File: src/rtl/reg_pkg.sv
// Shared register-address types and defaults for the pending-write scoreboard.
package reg_pkg;
  localparam int REG_AW       = 5;
  localparam int NREG_DEFAULT = 32;
  typedef logic [REG_AW-1:0] reg_addr_t;
endpackage

File: src/rtl/reg_sb_cnt.sv
// One per-register in-flight write counter; clear wins over inc/dec, dec at zero is reported not applied.
module reg_sb_cnt #(
  parameter int CNT_W = 2
) (
  input  logic             clk,
  input  logic             rst,
  input  logic             clr_i,
  input  logic             inc_i,
  input  logic             dec_i,
  output logic [CNT_W-1:0] cnt_o,
  output logic             nz_o,
  output logic             full_o,
  output logic             under_o
);
  logic [CNT_W-1:0] cnt_q, cnt_d;
  logic             dec_eff;

  assign nz_o    = (cnt_q != '0);
  assign full_o  = &cnt_q;
  assign under_o = dec_i & ~nz_o;
  assign dec_eff = dec_i & nz_o;
  assign cnt_o   = cnt_q;

  always_comb begin
    cnt_d = cnt_q;
    if (clr_i)
      cnt_d = '0;
    else if (inc_i && !dec_eff && !full_o)
      cnt_d = cnt_q + 1'b1;
    else if (dec_eff && !inc_i)
      cnt_d = cnt_q - 1'b1;
  end

  always_ff @(posedge clk or posedge rst) begin
    if (rst) cnt_q <= '0;
    else     cnt_q <= cnt_d;
  end
endmodule

File: src/rtl/reg_scoreboard.sv
// Pending-write scoreboard: stalls issue on RAW hazards against in-flight writes,
// with a same-cycle writeback bypass for the last outstanding write of a source.
module reg_scoreboard
  import reg_pkg::*;
#(
  parameter int NREG  = NREG_DEFAULT,
  parameter int CNT_W = 2
) (
  input  logic            clk,
  input  logic            rst,
  input  logic            issue_valid_i,
  input  reg_addr_t       issue_rs1_i,
  input  reg_addr_t       issue_rs2_i,
  input  logic            issue_uses_rs2_i,
  input  reg_addr_t       issue_rd_i,
  input  logic            issue_rd_we_i,
  output logic            issue_ready_o,
  output logic            stall_o,
  input  logic            wb_valid_i,
  input  reg_addr_t       wb_rd_i,
  input  logic            flush_i,
  output logic [NREG-1:0] busy_o,
  output logic            err_o
);
  localparam logic [CNT_W-1:0] CNT_ONE = 1;

  logic [CNT_W-1:0] cnt_w [NREG];
  logic [NREG-1:0]  nz_w, full_w, under_w, inc_w, dec_w;
  logic             pend_rs1, pend_rs2, hazard, sat, accept;
  logic             err_q, err_d;

  // x0 has no counter and always reads as idle
  assign cnt_w[0]   = '0;
  assign nz_w[0]    = 1'b0;
  assign full_w[0]  = 1'b0;
  assign under_w[0] = 1'b0;

  for (genvar r = 1; r < NREG; r++) begin : g_cnt
    reg_sb_cnt #(.CNT_W(CNT_W)) u_cnt (
      .clk     (clk),
      .rst     (rst),
      .clr_i   (flush_i),
      .inc_i   (inc_w[r]),
      .dec_i   (dec_w[r]),
      .cnt_o   (cnt_w[r]),
      .nz_o    (nz_w[r]),
      .full_o  (full_w[r]),
      .under_o (under_w[r])
    );
  end

  // Write-through register file lets a source whose last pending write retires this cycle proceed
  assign pend_rs1 = nz_w[issue_rs1_i] &
                    ~(wb_valid_i && (wb_rd_i == issue_rs1_i) && (cnt_w[issue_rs1_i] == CNT_ONE));
  assign pend_rs2 = nz_w[issue_rs2_i] &
                    ~(wb_valid_i && (wb_rd_i == issue_rs2_i) && (cnt_w[issue_rs2_i] == CNT_ONE));
  assign hazard   = pend_rs1 | (issue_uses_rs2_i & pend_rs2);
  assign sat      = issue_rd_we_i & (issue_rd_i != '0) & full_w[issue_rd_i] & ~dec_w[issue_rd_i];

  assign issue_ready_o = ~hazard & ~sat & ~flush_i;
  assign stall_o       = issue_valid_i & ~issue_ready_o;
  assign accept        = issue_valid_i & issue_ready_o & issue_rd_we_i & (issue_rd_i != '0);

  always_comb begin
    inc_w = '0;
    dec_w = '0;
    for (int r = 1; r < NREG; r++) begin
      inc_w[r] = accept && (issue_rd_i == reg_addr_t'(r));
      dec_w[r] = wb_valid_i && (wb_rd_i == reg_addr_t'(r));
    end
  end

  assign err_d = err_q | (|under_w);

  always_ff @(posedge clk or posedge rst) begin
    if (rst) err_q <= 1'b0;
    else     err_q <= err_d;
  end

  assign busy_o = nz_w;
  assign err_o  = err_q;
endmodule

File: config.mk
export PLATFORM = ihp-sg13g2
export DESIGN_NAME = reg_scoreboard
export DESIGN_NICKNAME = d
export VERILOG_FILES = /design/src/rtl/reg_pkg.sv /design/src/rtl/reg_sb_cnt.sv /design/src/rtl/reg_scoreboard.sv
export SDC_FILE = /design/constraint.sdc
export NUM_CORES = 1
export LEC_CHECK = 0
export CAP_MARGIN = 20
export CELL_PAD_IN_SITES_DETAIL_PLACEMENT = 0
export CELL_PAD_IN_SITES_GLOBAL_PLACEMENT = 2
export CORE_ASPECT_RATIO = 1.75
export CORE_MARGIN = 17
export CORE_UTILIZATION = 42
export DETAILED_ROUTE_END_ITERATION = 7
export DONT_BUFFER_PORTS = 1
export PLACE_DENSITY_LB_ADDON = 0.1
export SLEW_MARGIN = 10
export SYNTH_ARGS = -nofsm -noshare
export SYNTH_HDL_FRONTEND = slang
export SYNTH_HIERARCHICAL = 1
export SYNTH_SLANG_ARGS = --single-unit
export TNS_END_PERCENT = 5
File: constraint.sdc
create_clock -name clk -period 2 [get_ports clk]
set_input_delay 0.2 -clock clk [delete_from_list [all_inputs] [get_ports clk]]
set_output_delay 0.2 -clock clk [all_outputs]
set_load 0.01 [all_outputs]
==> results of run 1 <==
==> power by group through the flow <==
stage          sequential, mW  clock, mW  combinational, mW
6_report                 1.70       1.73              0.261
5_1_grt                  1.70       1.82              0.277
4_1_cts                  1.70       1.76              0.256
3_5_place_dp             1.72          0              0.250
3_3_place_gp             1.72          0              0.251
2_1_floorplan            1.72          0              0.267
==> worst reg2reg max path: stages, from the launching register on <==
cell and delay (ns):
sg13g2_dfrbpq_1 0.17, sg13g2_nand2b_1 0.14, sg13g2_mux4_1 0.22, sg13g2_a22oi_1 0.10, sg13g2_nand3_1 0.13, sg13g2_a221oi_1 0.24, sg13g2_nor4_2 0.10, sg13g2_buf_1 0.10
sg13g2_buf_8 0.09, sg13g2_buf_2 0.10, sg13g2_nor3_2 0.19, sg13g2_or2_2 0.14, sg13g2_nand3b_1 0.08, sg13g2_a221oi_1 0.16
==> timing repair <==
item                       in CTS  in global routing
gates resized for setup        43                 32
hold endpoints to repair       19                 22
setup buffers                  21                  5
pin swaps                      47                 39
setup endpoints to repair      56                 64
==> logic make-up after synthesis <==
logic type,after synthesis,synth area share
flops,63,0.2326
mux,48,0.1123
simple gates,573,0.4057
other cells,1,0.0005469
compound gates,163,0.1381
buf+inv,151,0.09667
xor+xnor,13,0.01422
==> layout make-up <==
type | count | area (µm²)
multi-input combinational | 797 | 9050
clock inverter | 1 | 5.443
clock buffer | 17 | 749.3
fill | 1945 | 15070
tie | 1 | 7.258
sequential | 63 | 3094
timing repair buffer | 269 | 2310
inverter | 109 | 598.8
==> final timing paths <==
check,startpoint,endpoint,depth (start not counted)
max reg2reg,g_cnt[16].u_cnt/cnt_o[1],g_cnt[11].u_cnt/cnt_o[0],13
min in group asynchronous,rst,err_o,1
max,g_cnt[16].u_cnt/cnt_o[1],g_cnt[11].u_cnt/cnt_o[0],13
min reg2reg,g_cnt[25].u_cnt/cnt_o[1],g_cnt[25].u_cnt/cnt_o[1],2
max in group asynchronous,rst,g_cnt[11].u_cnt/cnt_o[0],1
min,flush_i,g_cnt[27].u_cnt/cnt_o[1],1
==> registers in the layout (all words and copies together) (netlist names) <==
register / flops
err_o: 1
g_cnt.u_cnt/cnt_o: 62
==> placed cells by master (no fill, tap or decap), drive strengths merged <==
| cell type | count |
|---|---|
| a22oi | 12 |
| nand4 | 15 |
| o21ai | 38 |
| and4 | 5 |
| or3 | 3 |
| mux4 | 31 |
| a221oi | 39 |
| and3 | 3 |
| tielo | 1 |
| or2 | 65 |
| and2 | 42 |
| mux2 | 17 |
| a21o | 33 |
| nand3b | 33 |
| buf | 286 |
| nand3 | 37 |
| nor2b | 56 |
| xnor2 | 7 |
| nor4 | 13 |
| xor2 | 6 |
| dfrbpq | 63 |
| or4 | 1 |
| nor2 | 101 |
| a21oi | 41 |
| nand2 | 99 |
| nand2b | 58 |
| inv | 110 |
| nor3 | 42 |
==> routing by layer <==
layer	share of wire	wire length (µm)	global-route usage	up-vias
Metal4	0.084	3251	0.01357	0
Metal5	0	0	0	-
Metal1	-	-	-	4042
Metal2	0.53	20650	0.3100	3658
Metal3	0.38	14850	0.1543	303
==> impl_metrics.tcl, run 1 <==
set metrics [dict create \
    drive_gt1_frac 0.1504 \
    tap-cell-count 0 \
    critPathLaunchType "register" \
    synthDistinctLibCells 39 \
    mappedNetlistArea_mm2 0.01327 \
    first_global_vias 7455 \
    avgRoutedWirePerCell_um 30.83 \
    leakage_nw 991.2 \
    wire_length_reported_by_the_detailed_router_um 38750 \
    library_cell_appearing_most_often_on_the_critical_path "sg13g2_a221oi_1" \
    finalSetupTns_ns -2.375 \
    min_path_type "in2reg" \
    synth-warning-count 34 \
    final-max-slew-violation-count 0 \
    crit_path_cell_trace "nand2b_1 -> mux4_1 -> a22oi_1 -> nand3_1 -> a221oi_1 -> nor4_2 -> buf_1 -> buf_8 -> buf_2 -> nor3_2 -> or2_2 -> nand3b_1 -> a221oi_1" \
    core_area_mm2 0.03088 \
    drtPass1Iterations 4 \
    power_frac_clock 0.469 \
    design_area_mm2 0.01581 \
    chipWidth_um 168.4 \
    cell_internal_pwr_mw 3.041 \
    number_of_buffers_created_by_cts 17 \
    tritoncts "built" \
    clkLatencyLatePin_ns 0.30 \
    worstMarginPinSlew_ns 0.4206 \
    synthMostInstantiatedCell "sg13g2_inv_1" \
    die_h_um 269.1 \
    power.switching_fraction 0.1766 \
    num-nets-final 1285 \
    placedCellCount 1214 \
    synthesis.nets 1039 \
    power_frac_seq 0.461 \
    comb_power_share 0.071 \
    netlist_top_cells_area "sg13g2_dfrbpq_1, sg13g2_mux4_1, sg13g2_nand2_1" \
    layout_utilization 0.5121 \
    hold_viol_final 61 \
    grt_max_degree 65 \
    synth_top_cells_by_count "sg13g2_inv_1, sg13g2_nand2_1, sg13g2_nor2_1" \
    final_min_period_over_clock_period 1.057 \
    cts_sinks 63 \
    synth_area_per_cell_um2 13.11 \
    ff2ff_setup_slack_ns -0.11 \
    drv_fanout 1 \
    slew-limit-headroom 0.8323 \
    grt_pass1_wl_um 56500 \
    pwr_density_cell_mw_per_mm2 233.6 \
    worst_ep_required_time_ns 2.15 \
    synth.yosys.seq_area_share 0.2326 \
    io_buffer_count 0 \
    critPathMaxFanout 8 \
    finish.cell_count_without_fillers 1257 \
    placement.cell_area_mm2 0.01453 \
    cp_slowest_cell "sg13g2_a221oi_1" \
    violations "hold timing, fanout limit, setup timing" \
    insertedDiodeCount 0 \
    timing.final.ws_setup_ns -0.1145 \
    synth_cells 1012 \
    timing.critical_path.max_delay_family "simple AND/OR/NAND/NOR gates" \
    areaGrowthSynthToFinish_pct 19.17 \
    vias_per_cell 6.367 \
    power_mw 3.695 \
    detail_route.iter0.violations 590 \
    globalRouteTotalUtil 0.1147 \
    ys_seq_elements 63 \
    critical_path_buf_inv_count 3 \
    gp_congestion 0.5123 \
    yosysTopAreaCell "sg13g2_dfrbpq_1" \
    maximum_clock_frequency_mhz 472.9 \
    initial_core_util 0.4298 \
    detail_route.drc_violations 0 \
    timing.max_cap.violations 0 \
    route.antenna.remaining_nets 0 \
    num_vias 8003 \
    max-clock-path-buffers 2 \
    synth_ff_type "sg13g2_dfrbpq_1" \
    synth_top_cell_area_share 0.2326 \
    final_period_minus_worst_setup_slack_ns 2.114 \
    finalClockSkew_ns 0.007059 \
    setup_viol_count_final 49 \
    crit_path_end_kind "register" \
    critPathMaxStageDelay_ns 0.24 \
    outcome "finished with violations" \
    die_area_mm2 0.04532 \
    boundaryPins 62 \
    grt_antenna_before_repair 0 \
    critical_path_class "reg2reg" \
    hpwl_um 30220 \
    preCtsSetupSlack_ns -0.09963 \
    cts-root-buf "sg13g2_buf_8" \
    num_rows 61 \
    arrival_ns 2.26 \
    irDropWorstVdd_mv 9.830 \
    timing.hold.ws_ns -0.04017 \
    globalRoute.totalOverflow 0 \
    ctsHtreeMaxLevel 4 \
    clk_pin_slew_ns 0.03 \
    unrepaired_setup_endpoints_after_global_routing "true" \
    total_switching_power_uw 652.6 \
]
Power figures use the tool's default switching activity.
==> inputs of run 2 (changes only) <==
Settings changed: CORE_UTILIZATION 42 to 41, SYNTH_HIERARCHICAL 1 to unset.
==> run 2 against run 1 <==
Effect of this change:
- the flow still finishes with violations (hold timing, fanout limit, setup timing)
- clock skew decreased by 0.0028 ns
- via count decreased by 1.2%
- worst hold slack improved by 0.0029 ns
- die area decreased by 0.57%
- sequential share of layout area increased by 2.8 points
- area after synthesis decreased by 3.0%
- wire length increased by 6.6%
- clock-buffer cell count unchanged
- critical endpoint is now g_cnt[11].u_cnt.cnt_o[1]
- largest cell class unchanged
- largest power group unchanged
==> impl_metrics.tcl, run 2 <==
set metrics [dict create \
    route.antenna.remaining_nets 0 \
    finalClockSkew_ns 0.004226 \
    chipWidth_um 167.9 \
    design_area_mm2 0.01382 \
    power_frac_clock 0.462 \
    detail_route.drc_violations 0 \
    ys_seq_elements 63 \
    final-max-slew-violation-count 0 \
    clkLatencyLatePin_ns 0.30 \
    synthesis.nets 1052 \
    final_period_minus_worst_setup_slack_ns 2.244 \
    netlist_top_cells_area "sg13g2_dfrbpq_1, sg13g2_mux4_1, sg13g2_nor2_1" \
    min_path_type "in2reg" \
    grt_max_degree 73 \
    placement.cell_area_mm2 0.01282 \
    final_common_cell "sg13g2_buf_1" \
    final_min_period_over_clock_period 1.122 \
    worstMarginPinSlew_ns 0.6167 \
    vias_per_cell 7.413 \
    core_area_mm2 0.03077 \
    maximum_clock_frequency_mhz 445.7 \
    synthMostInstantiatedCell "sg13g2_nor2_1" \
    arrival_ns 2.42 \
    die_h_um 268.3 \
    power_frac_seq 0.451 \
    leakage_nw 1110 \
    number_of_buffers_created_by_cts 17 \
    num_rows 61 \
    synthDistinctLibCells 36 \
    critPathLaunchType "register" \
    synth-warning-count 1 \
    layout.filler_cells 1983 \
    hold_viol_final 30 \
    slew-limit-headroom 0.7540 \
    drive_gt1_frac 0.09841 \
    synth_area_per_cell_um2 12.55 \
    irDropWorstVdd_mv 7.039 \
    gp_congestion 0.5530 \
    cts-root-buf "sg13g2_buf_8" \
    detail_route.iter0.violations 800 \
    critPathMaxFanout 7 \
    synth.yosys.seq_area_share 0.2399 \
    number_of_flip_flops_in_the_largest_register 62 \
    grt_antenna_before_repair 0 \
    critical_path_class "reg2reg" \
    globalRoute.totalOverflow 0 \
    preCtsSetupSlack_ns -0.2485 \
    insertedDiodeCount 0 \
    areaGrowthSynthToFinish_pct 7.446 \
    placedCellCount 1036 \
    drv_fanout 1 \
    die_area_mm2 0.04506 \
    synth_ff_type "sg13g2_dfrbpq_1" \
    synth_cells 1025 \
    synth_top_cell_area_share 0.2399 \
    ctsHtreeMaxLevel 4 \
    outcome "finished with violations" \
    boundaryPins 62 \
    total_switching_power_uw 727.6 \
    detailroute.wirelength.metal4_um 4409 \
    num_vias 7910 \
    first_global_vias 7345 \
    comb_power_share 0.087 \
    synth_top_cells_by_count "sg13g2_nor2_1, sg13g2_buf_1, sg13g2_nand2_1" \
    power.switching_fraction 0.1923 \
    most-common-layout-cells "sg13g2_buf_1, sg13g2_nor2_1, sg13g2_nand2_1, sg13g2_a21oi_1, sg13g2_o21ai_1" \
    drtPass1Iterations 5 \
    io_buffer_count 0 \
    grt_pass1_wl_um 59800 \
    max-clock-path-buffers 2 \
    tritoncts "built" \
    wl_metal2_um 21760 \
    layout_utilization 0.4493 \
    hpwl_um 33440 \
    num-nets-final 1095 \
    setup_viol_count_final 49 \
    violations "hold timing, fanout limit, setup timing" \
    yosysTopAreaCell "sg13g2_dfrbpq_1" \
    cell_internal_pwr_mw 3.056 \
    crit_path_end_kind "register" \
    metal3RoutedLength_um 15100 \
    mappedNetlistArea_mm2 0.01287 \
    clk_pin_slew_ns 0.03 \
    worst_ep_required_time_ns 2.18 \
    timing.max_cap.violations 0 \
    globalRouteTotalUtil 0.1243 \
    unrepaired_setup_endpoints_after_global_routing "true" \
    finish.cell_count_without_fillers 1067 \
    wire_length_reported_by_the_detailed_router_um 41290 \
    cts_sinks 63 \
    tap-cell-count 0 \
    pwr_density_cell_mw_per_mm2 273.7 \
    timing.hold.ws_ns -0.03722 \
    avgRoutedWirePerCell_um 38.70 \
    timing.final.ws_setup_ns -0.2435 \
    initial_core_util 0.4182 \
]
-- run 2: cell count changes after synthesis, sizes merged, moves of 24 or more --
cell / previous run / this run
nor2b: 56 / 26
nand3b: 33 / 7
buf: 42 / 150
and2: 42 / 16
or2: 65 / 41
inv: 109 / 50
a221oi: 39 / 15
-- run 2: cells by family after synthesis --
family / after synthesis / synth area share
simple gates: 540 / 0.3787
buf+inv: 200 / 0.1423
compound gates: 153 / 0.1182
flops: 63 / 0.2399
xor+xnor: 34 / 0.03836
mux: 34 / 0.08208
other cells: 1 / 0.0005641
-- run 2: layer usage --
metal | GRT usage | up-vias | part of all wire
Metal5 | 0 | - | 0.00061
Metal1 | - | 3627 | -
Metal3 | 0.1588 | 521 | 0.37
Metal4 | 0.01495 | 5 | 0.11
Metal2 | 0.3473 | 3757 | 0.53
-- run 2: power groups by stage --
| stage | clock [mW] | combinational (mW) | sequential (mW) |
|---|---|---|---|
| floorplan | 0 | 0.288 | 1.72 |
| global placement | 0 | 0.313 | 1.72 |
| detailed placement | 0 | 0.314 | 1.72 |
| CTS | 1.77 | 0.324 | 1.71 |
| global route | 1.83 | 0.352 | 1.70 |
| finish | 1.75 | 0.329 | 1.71 |
-- run 2: path summary, 6_finish.rpt --
kind                                           from                       end  slack, ns  cells past startpoint
max                        g_cnt[28].u_cnt.cnt_o[0]  g_cnt[11].u_cnt.cnt_o[1]      -0.24                     14
min                                         flush_i  g_cnt[10].u_cnt.cnt_o[1]      -0.04                      1
max reg2reg                g_cnt[28].u_cnt.cnt_o[0]  g_cnt[11].u_cnt.cnt_o[1]      -0.24                     14
min reg2reg                g_cnt[10].u_cnt.cnt_o[1]  g_cnt[10].u_cnt.cnt_o[1]       0.35                      2
max in group asynchronous                       rst  g_cnt[27].u_cnt.cnt_o[0]       1.26                      3
min in group asynchronous                       rst  g_cnt[11].u_cnt.cnt_o[0]       0.24                      1
-- run 2: area by class of cell --
cell class / instances / area, µm² / area share
multi-input cells: 761 / 7983 / 0.5775
clock buffers: 17 / 749.3 / 0.05421
repair buffers: 174 / 1695 / 0.1226
tie cells: 1 / 7.258 / 0.0005250
inverters: 50 / 286.7 / 0.02074
clock inverters: 1 / 5.443 / 0.0003938
flip-flops and latches: 63 / 3097 / 0.2240
-- run 2: timing repair --
| action | in CTS | in global routing |
|---|---|---|
| pin swaps | 14 | 8 |
| endpoints found under the hold margin | 8 | 9 |
| setup endpoints to repair | 56 | 64 |
| setup buffers | 13 | 0 |
| gates resized for setup | 29 | 6 |
-- run 2: critical path, stage by stage (launching register included) --
cell and delay (ns):
sg13g2_dfrbpq_1 0.23, sg13g2_nor2_1 0.11, sg13g2_inv_1 0.08, sg13g2_mux2_1 0.13, sg13g2_mux4_1 0.19, sg13g2_or2_1 0.11
sg13g2_and4_1 0.10, sg13g2_nor4_2 0.25, sg13g2_buf_8 0.15, sg13g2_buf_2 0.07, sg13g2_buf_2 0.09, sg13g2_nand4_1 0.29
sg13g2_buf_2 0.17, sg13g2_a21o_1 0.11, sg13g2_a21oi_1 0.05
-- run 2: stage by stage --
| step | power, mW | TNS [ns] |
|---|---|---|
| 2_1_floorplan | 2.010 | 0 |
| 3_3_place_gp | 2.034 | -7.121 |
| 3_5_place_dp | 2.034 | -6.662 |
| 4_1_cts | 3.797 | -4.263 |
| 5_1_grt | 3.886 | -12.55 |
| 6_report | 3.784 | -5.159 |
==> inputs of run 3 (changes only) <==
Settings changed: CORE_MARGIN 17 to 20.
==> run 3 against run 2 <==
Effect of this change:
- the run ends with fanout limit, setup timing unresolved
- critical path type is now reg2out
- power is 0.25% higher
- sequential power barely moved
- global-route usage is 0.76 points lower
- largest power group unchanged
==> impl_metrics.tcl, run 3 (synthesized netlist as in run 2, its figures left out) <==
set metrics [dict create \
    outcome "finished with violations" \
    violations "fanout limit, setup timing" \
    critPathMaxFanout 5 \
    wire_length_reported_by_the_detailed_router_um 42580 \
    grt_antenna_before_repair 0 \
    hpwl_um 33260 \
    layout.filler_cells 1959 \
    areaGrowthSynthToFinish_pct 11.10 \
    unrepaired_setup_endpoints_after_global_routing "true" \
    vias_per_cell 7.268 \
    die_area_mm2 0.04771 \
    critPathLaunchType "register" \
    most-common-layout-cells "sg13g2_buf_1, sg13g2_nor2_1, sg13g2_nand2_1, sg13g2_a21oi_1, sg13g2_o21ai_1" \
    power.switching_fraction 0.1903 \
    total_switching_power_uw 721.8 \
    arrival_ns 1.90 \
    first_global_vias 7345 \
    die_h_um 274.3 \
    boundaryPins 62 \
    globalRoute.totalOverflow 0 \
    multiInputGateArea_mm2 0.008018 \
    leakage_nw 1089 \
    number_of_flip_flops_in_the_largest_register 62 \
    cts_sinks 63 \
    gp_congestion 0.5187 \
    chipWidth_um 173.9 \
    irDropWorstVdd_mv 4.848 \
    io_buffer_count 0 \
    timing.final.ws_setup_ns -0.1027 \
    insertedDiodeCount 0 \
    core_area_mm2 0.03077 \
    grt_pass1_wl_um 59620 \
    ctsHtreeMaxLevel 4 \
    power_frac_clock 0.455 \
    num_vias 8104 \
    finish.cell_count_without_fillers 1115 \
    maximum_clock_frequency_mhz 475.6 \
    final_common_cell "sg13g2_buf_1" \
    avgRoutedWirePerCell_um 38.19 \
    clk_pin_slew_ns 0.03 \
    grt_max_degree 58 \
    tap-cell-count 0 \
    critPathMaxStageDelay_ns 0.19 \
    layout_utilization 0.4646 \
    num-nets-final 1143 \
    drv_fanout 1 \
    timing.max_cap.violations 0 \
    power_frac_seq 0.450 \
    detail_route.iter0.violations 820 \
    drtPass1Iterations 5 \
    slew-limit-headroom 0.7945 \
    metal3RoutedLength_um 15690 \
    clkLatencyLatePin_ns 0.31 \
    max-clock-path-buffers 2 \
    top_layer "Metal5" \
    final-max-slew-violation-count 0 \
    final_min_period_over_clock_period 1.051 \
    finalClockSkew_ns 0.02507 \
    hold_viol_final 0 \
    pwr_density_cell_mw_per_mm2 265.4 \
    wl_metal2_um 22200 \
    cts-root-buf "sg13g2_buf_8" \
    detail_route.drc_violations 0 \
    comb_power_share 0.095 \
    crit_path_cell_trace "buf_8 -> or2_2 -> mux4_1 -> nor2_1 -> o21ai_1 -> and4_1 -> nor4_2 -> buf_2 -> buf_8 -> buf_16 -> and3_1 -> buf_2" \
    detailroute.wirelength.metal4_um 4644 \
    critical_path_class "reg2out" \
    crit_path_end_kind "output pin" \
    placedCellCount 1060 \
    route.antenna.remaining_nets 0 \
    initial_core_util 0.4182 \
    cp_slowest_cell "sg13g2_dfrbpq_2" \
    timing.critical_path.max_delay_family "simple AND/OR/NAND/NOR gates" \
    min_path_type "in2reg" \
    number_of_buffers_created_by_cts 17 \
    critical_path_buf_inv_count 5 \
    globalRouteTotalUtil 0.1168 \
    final_period_minus_worst_setup_slack_ns 2.103 \
    worst_ep_required_time_ns 1.80 \
    layout.area.seq_mm2 0.003112 \
    worstMarginPinSlew_ns 0.5153 \
    setup_viol_count_final 26 \
    drive_gt1_frac 0.1157 \
    cell_internal_pwr_mw 3.071 \
    tritoncts "built" \
    num_rows 61 \
]
[run 3: power groups by stage]
stage / Combinational [mW] / Clock [mW] / Sequential (mW)
2_1_floorplan: 0.288 / 0 / 1.72
4_1_cts: 0.337 / 1.74 / 1.71
3_5_place_dp: 0.308 / 0 / 1.72
3_3_place_gp: 0.308 / 0 / 1.72
6_report: 0.359 / 1.73 / 1.71
5_1_grt: 0.382 / 1.82 / 1.70
[run 3: through the flow]
step / instance area [µm²] / setup WS, ns / setup TNS [ns] / power, mW / hold WS, ns
floorplan: 12870 / 0.1101 / 0 / 2.010 / 0.3125
global placement: 12890 / -0.2998 / -8.781 / 2.029 / 0.2939
detailed placement: 12890 / -0.2962 / -8.123 / 2.029 / 0.2923
CTS: 13870 / -0.1391 / -2.724 / 3.781 / 0.002101
global route: 14290 / -0.2188 / -5.431 / 3.902 / 0.02870
finish: 14290 / -0.1027 / -0.7923 / 3.794 / 0.01605
[run 3: timing repair]
action / CTS / global route
hold buffers: 1 / 3
pin swaps: 7 / 21
endpoints found under the setup margin: 61 / 64
setup buffers: 11 / 20
resized for setup: 17 / 55
hold endpoints to repair: 16 / 7
[run 3: final timing paths]
| path | start | endpoint | slack (ns) | depth (start not counted) |
|---|---|---|---|---|
| setup / recovery | g_cnt[6].u_cnt.cnt_o[0] | issue_ready_o | -0.10 | 12 |
| min in group asynchronous | rst | g_cnt[13].u_cnt.cnt_o[0] | 0.20 | 1 |
| setup reg to reg | g_cnt[6].u_cnt.cnt_o[0] | g_cnt[6].u_cnt.cnt_o[1] | -0.06 | 14 |
| max in group asynchronous | rst | g_cnt[27].u_cnt.cnt_o[0] | 1.28 | 3 |
| hold / removal | flush_i | g_cnt[6].u_cnt.cnt_o[1] | 0.02 | 1 |
| hold reg to reg | g_cnt[10].u_cnt.cnt_o[1] | g_cnt[10].u_cnt.cnt_o[1] | 0.37 | 2 |
[run 3: area by class of cell]
class,instances,share of cell area
Clock buffer,17,0.05242
Clock inverter,1,0.0003808
Inverter,50,0.01968
Multi-Input combinational cell,761,0.5609
Sequential cell,63,0.2177
Tie cell,1,0.0005077
Timing Repair Buffer,222,0.1484
[run 3: routing by layer]
layer	track usage	vias up
Metal5	0	-
Metal4	0.01390	6
Metal3	0.1469	489
Metal2	0.3295	3896
Metal1	-	3713
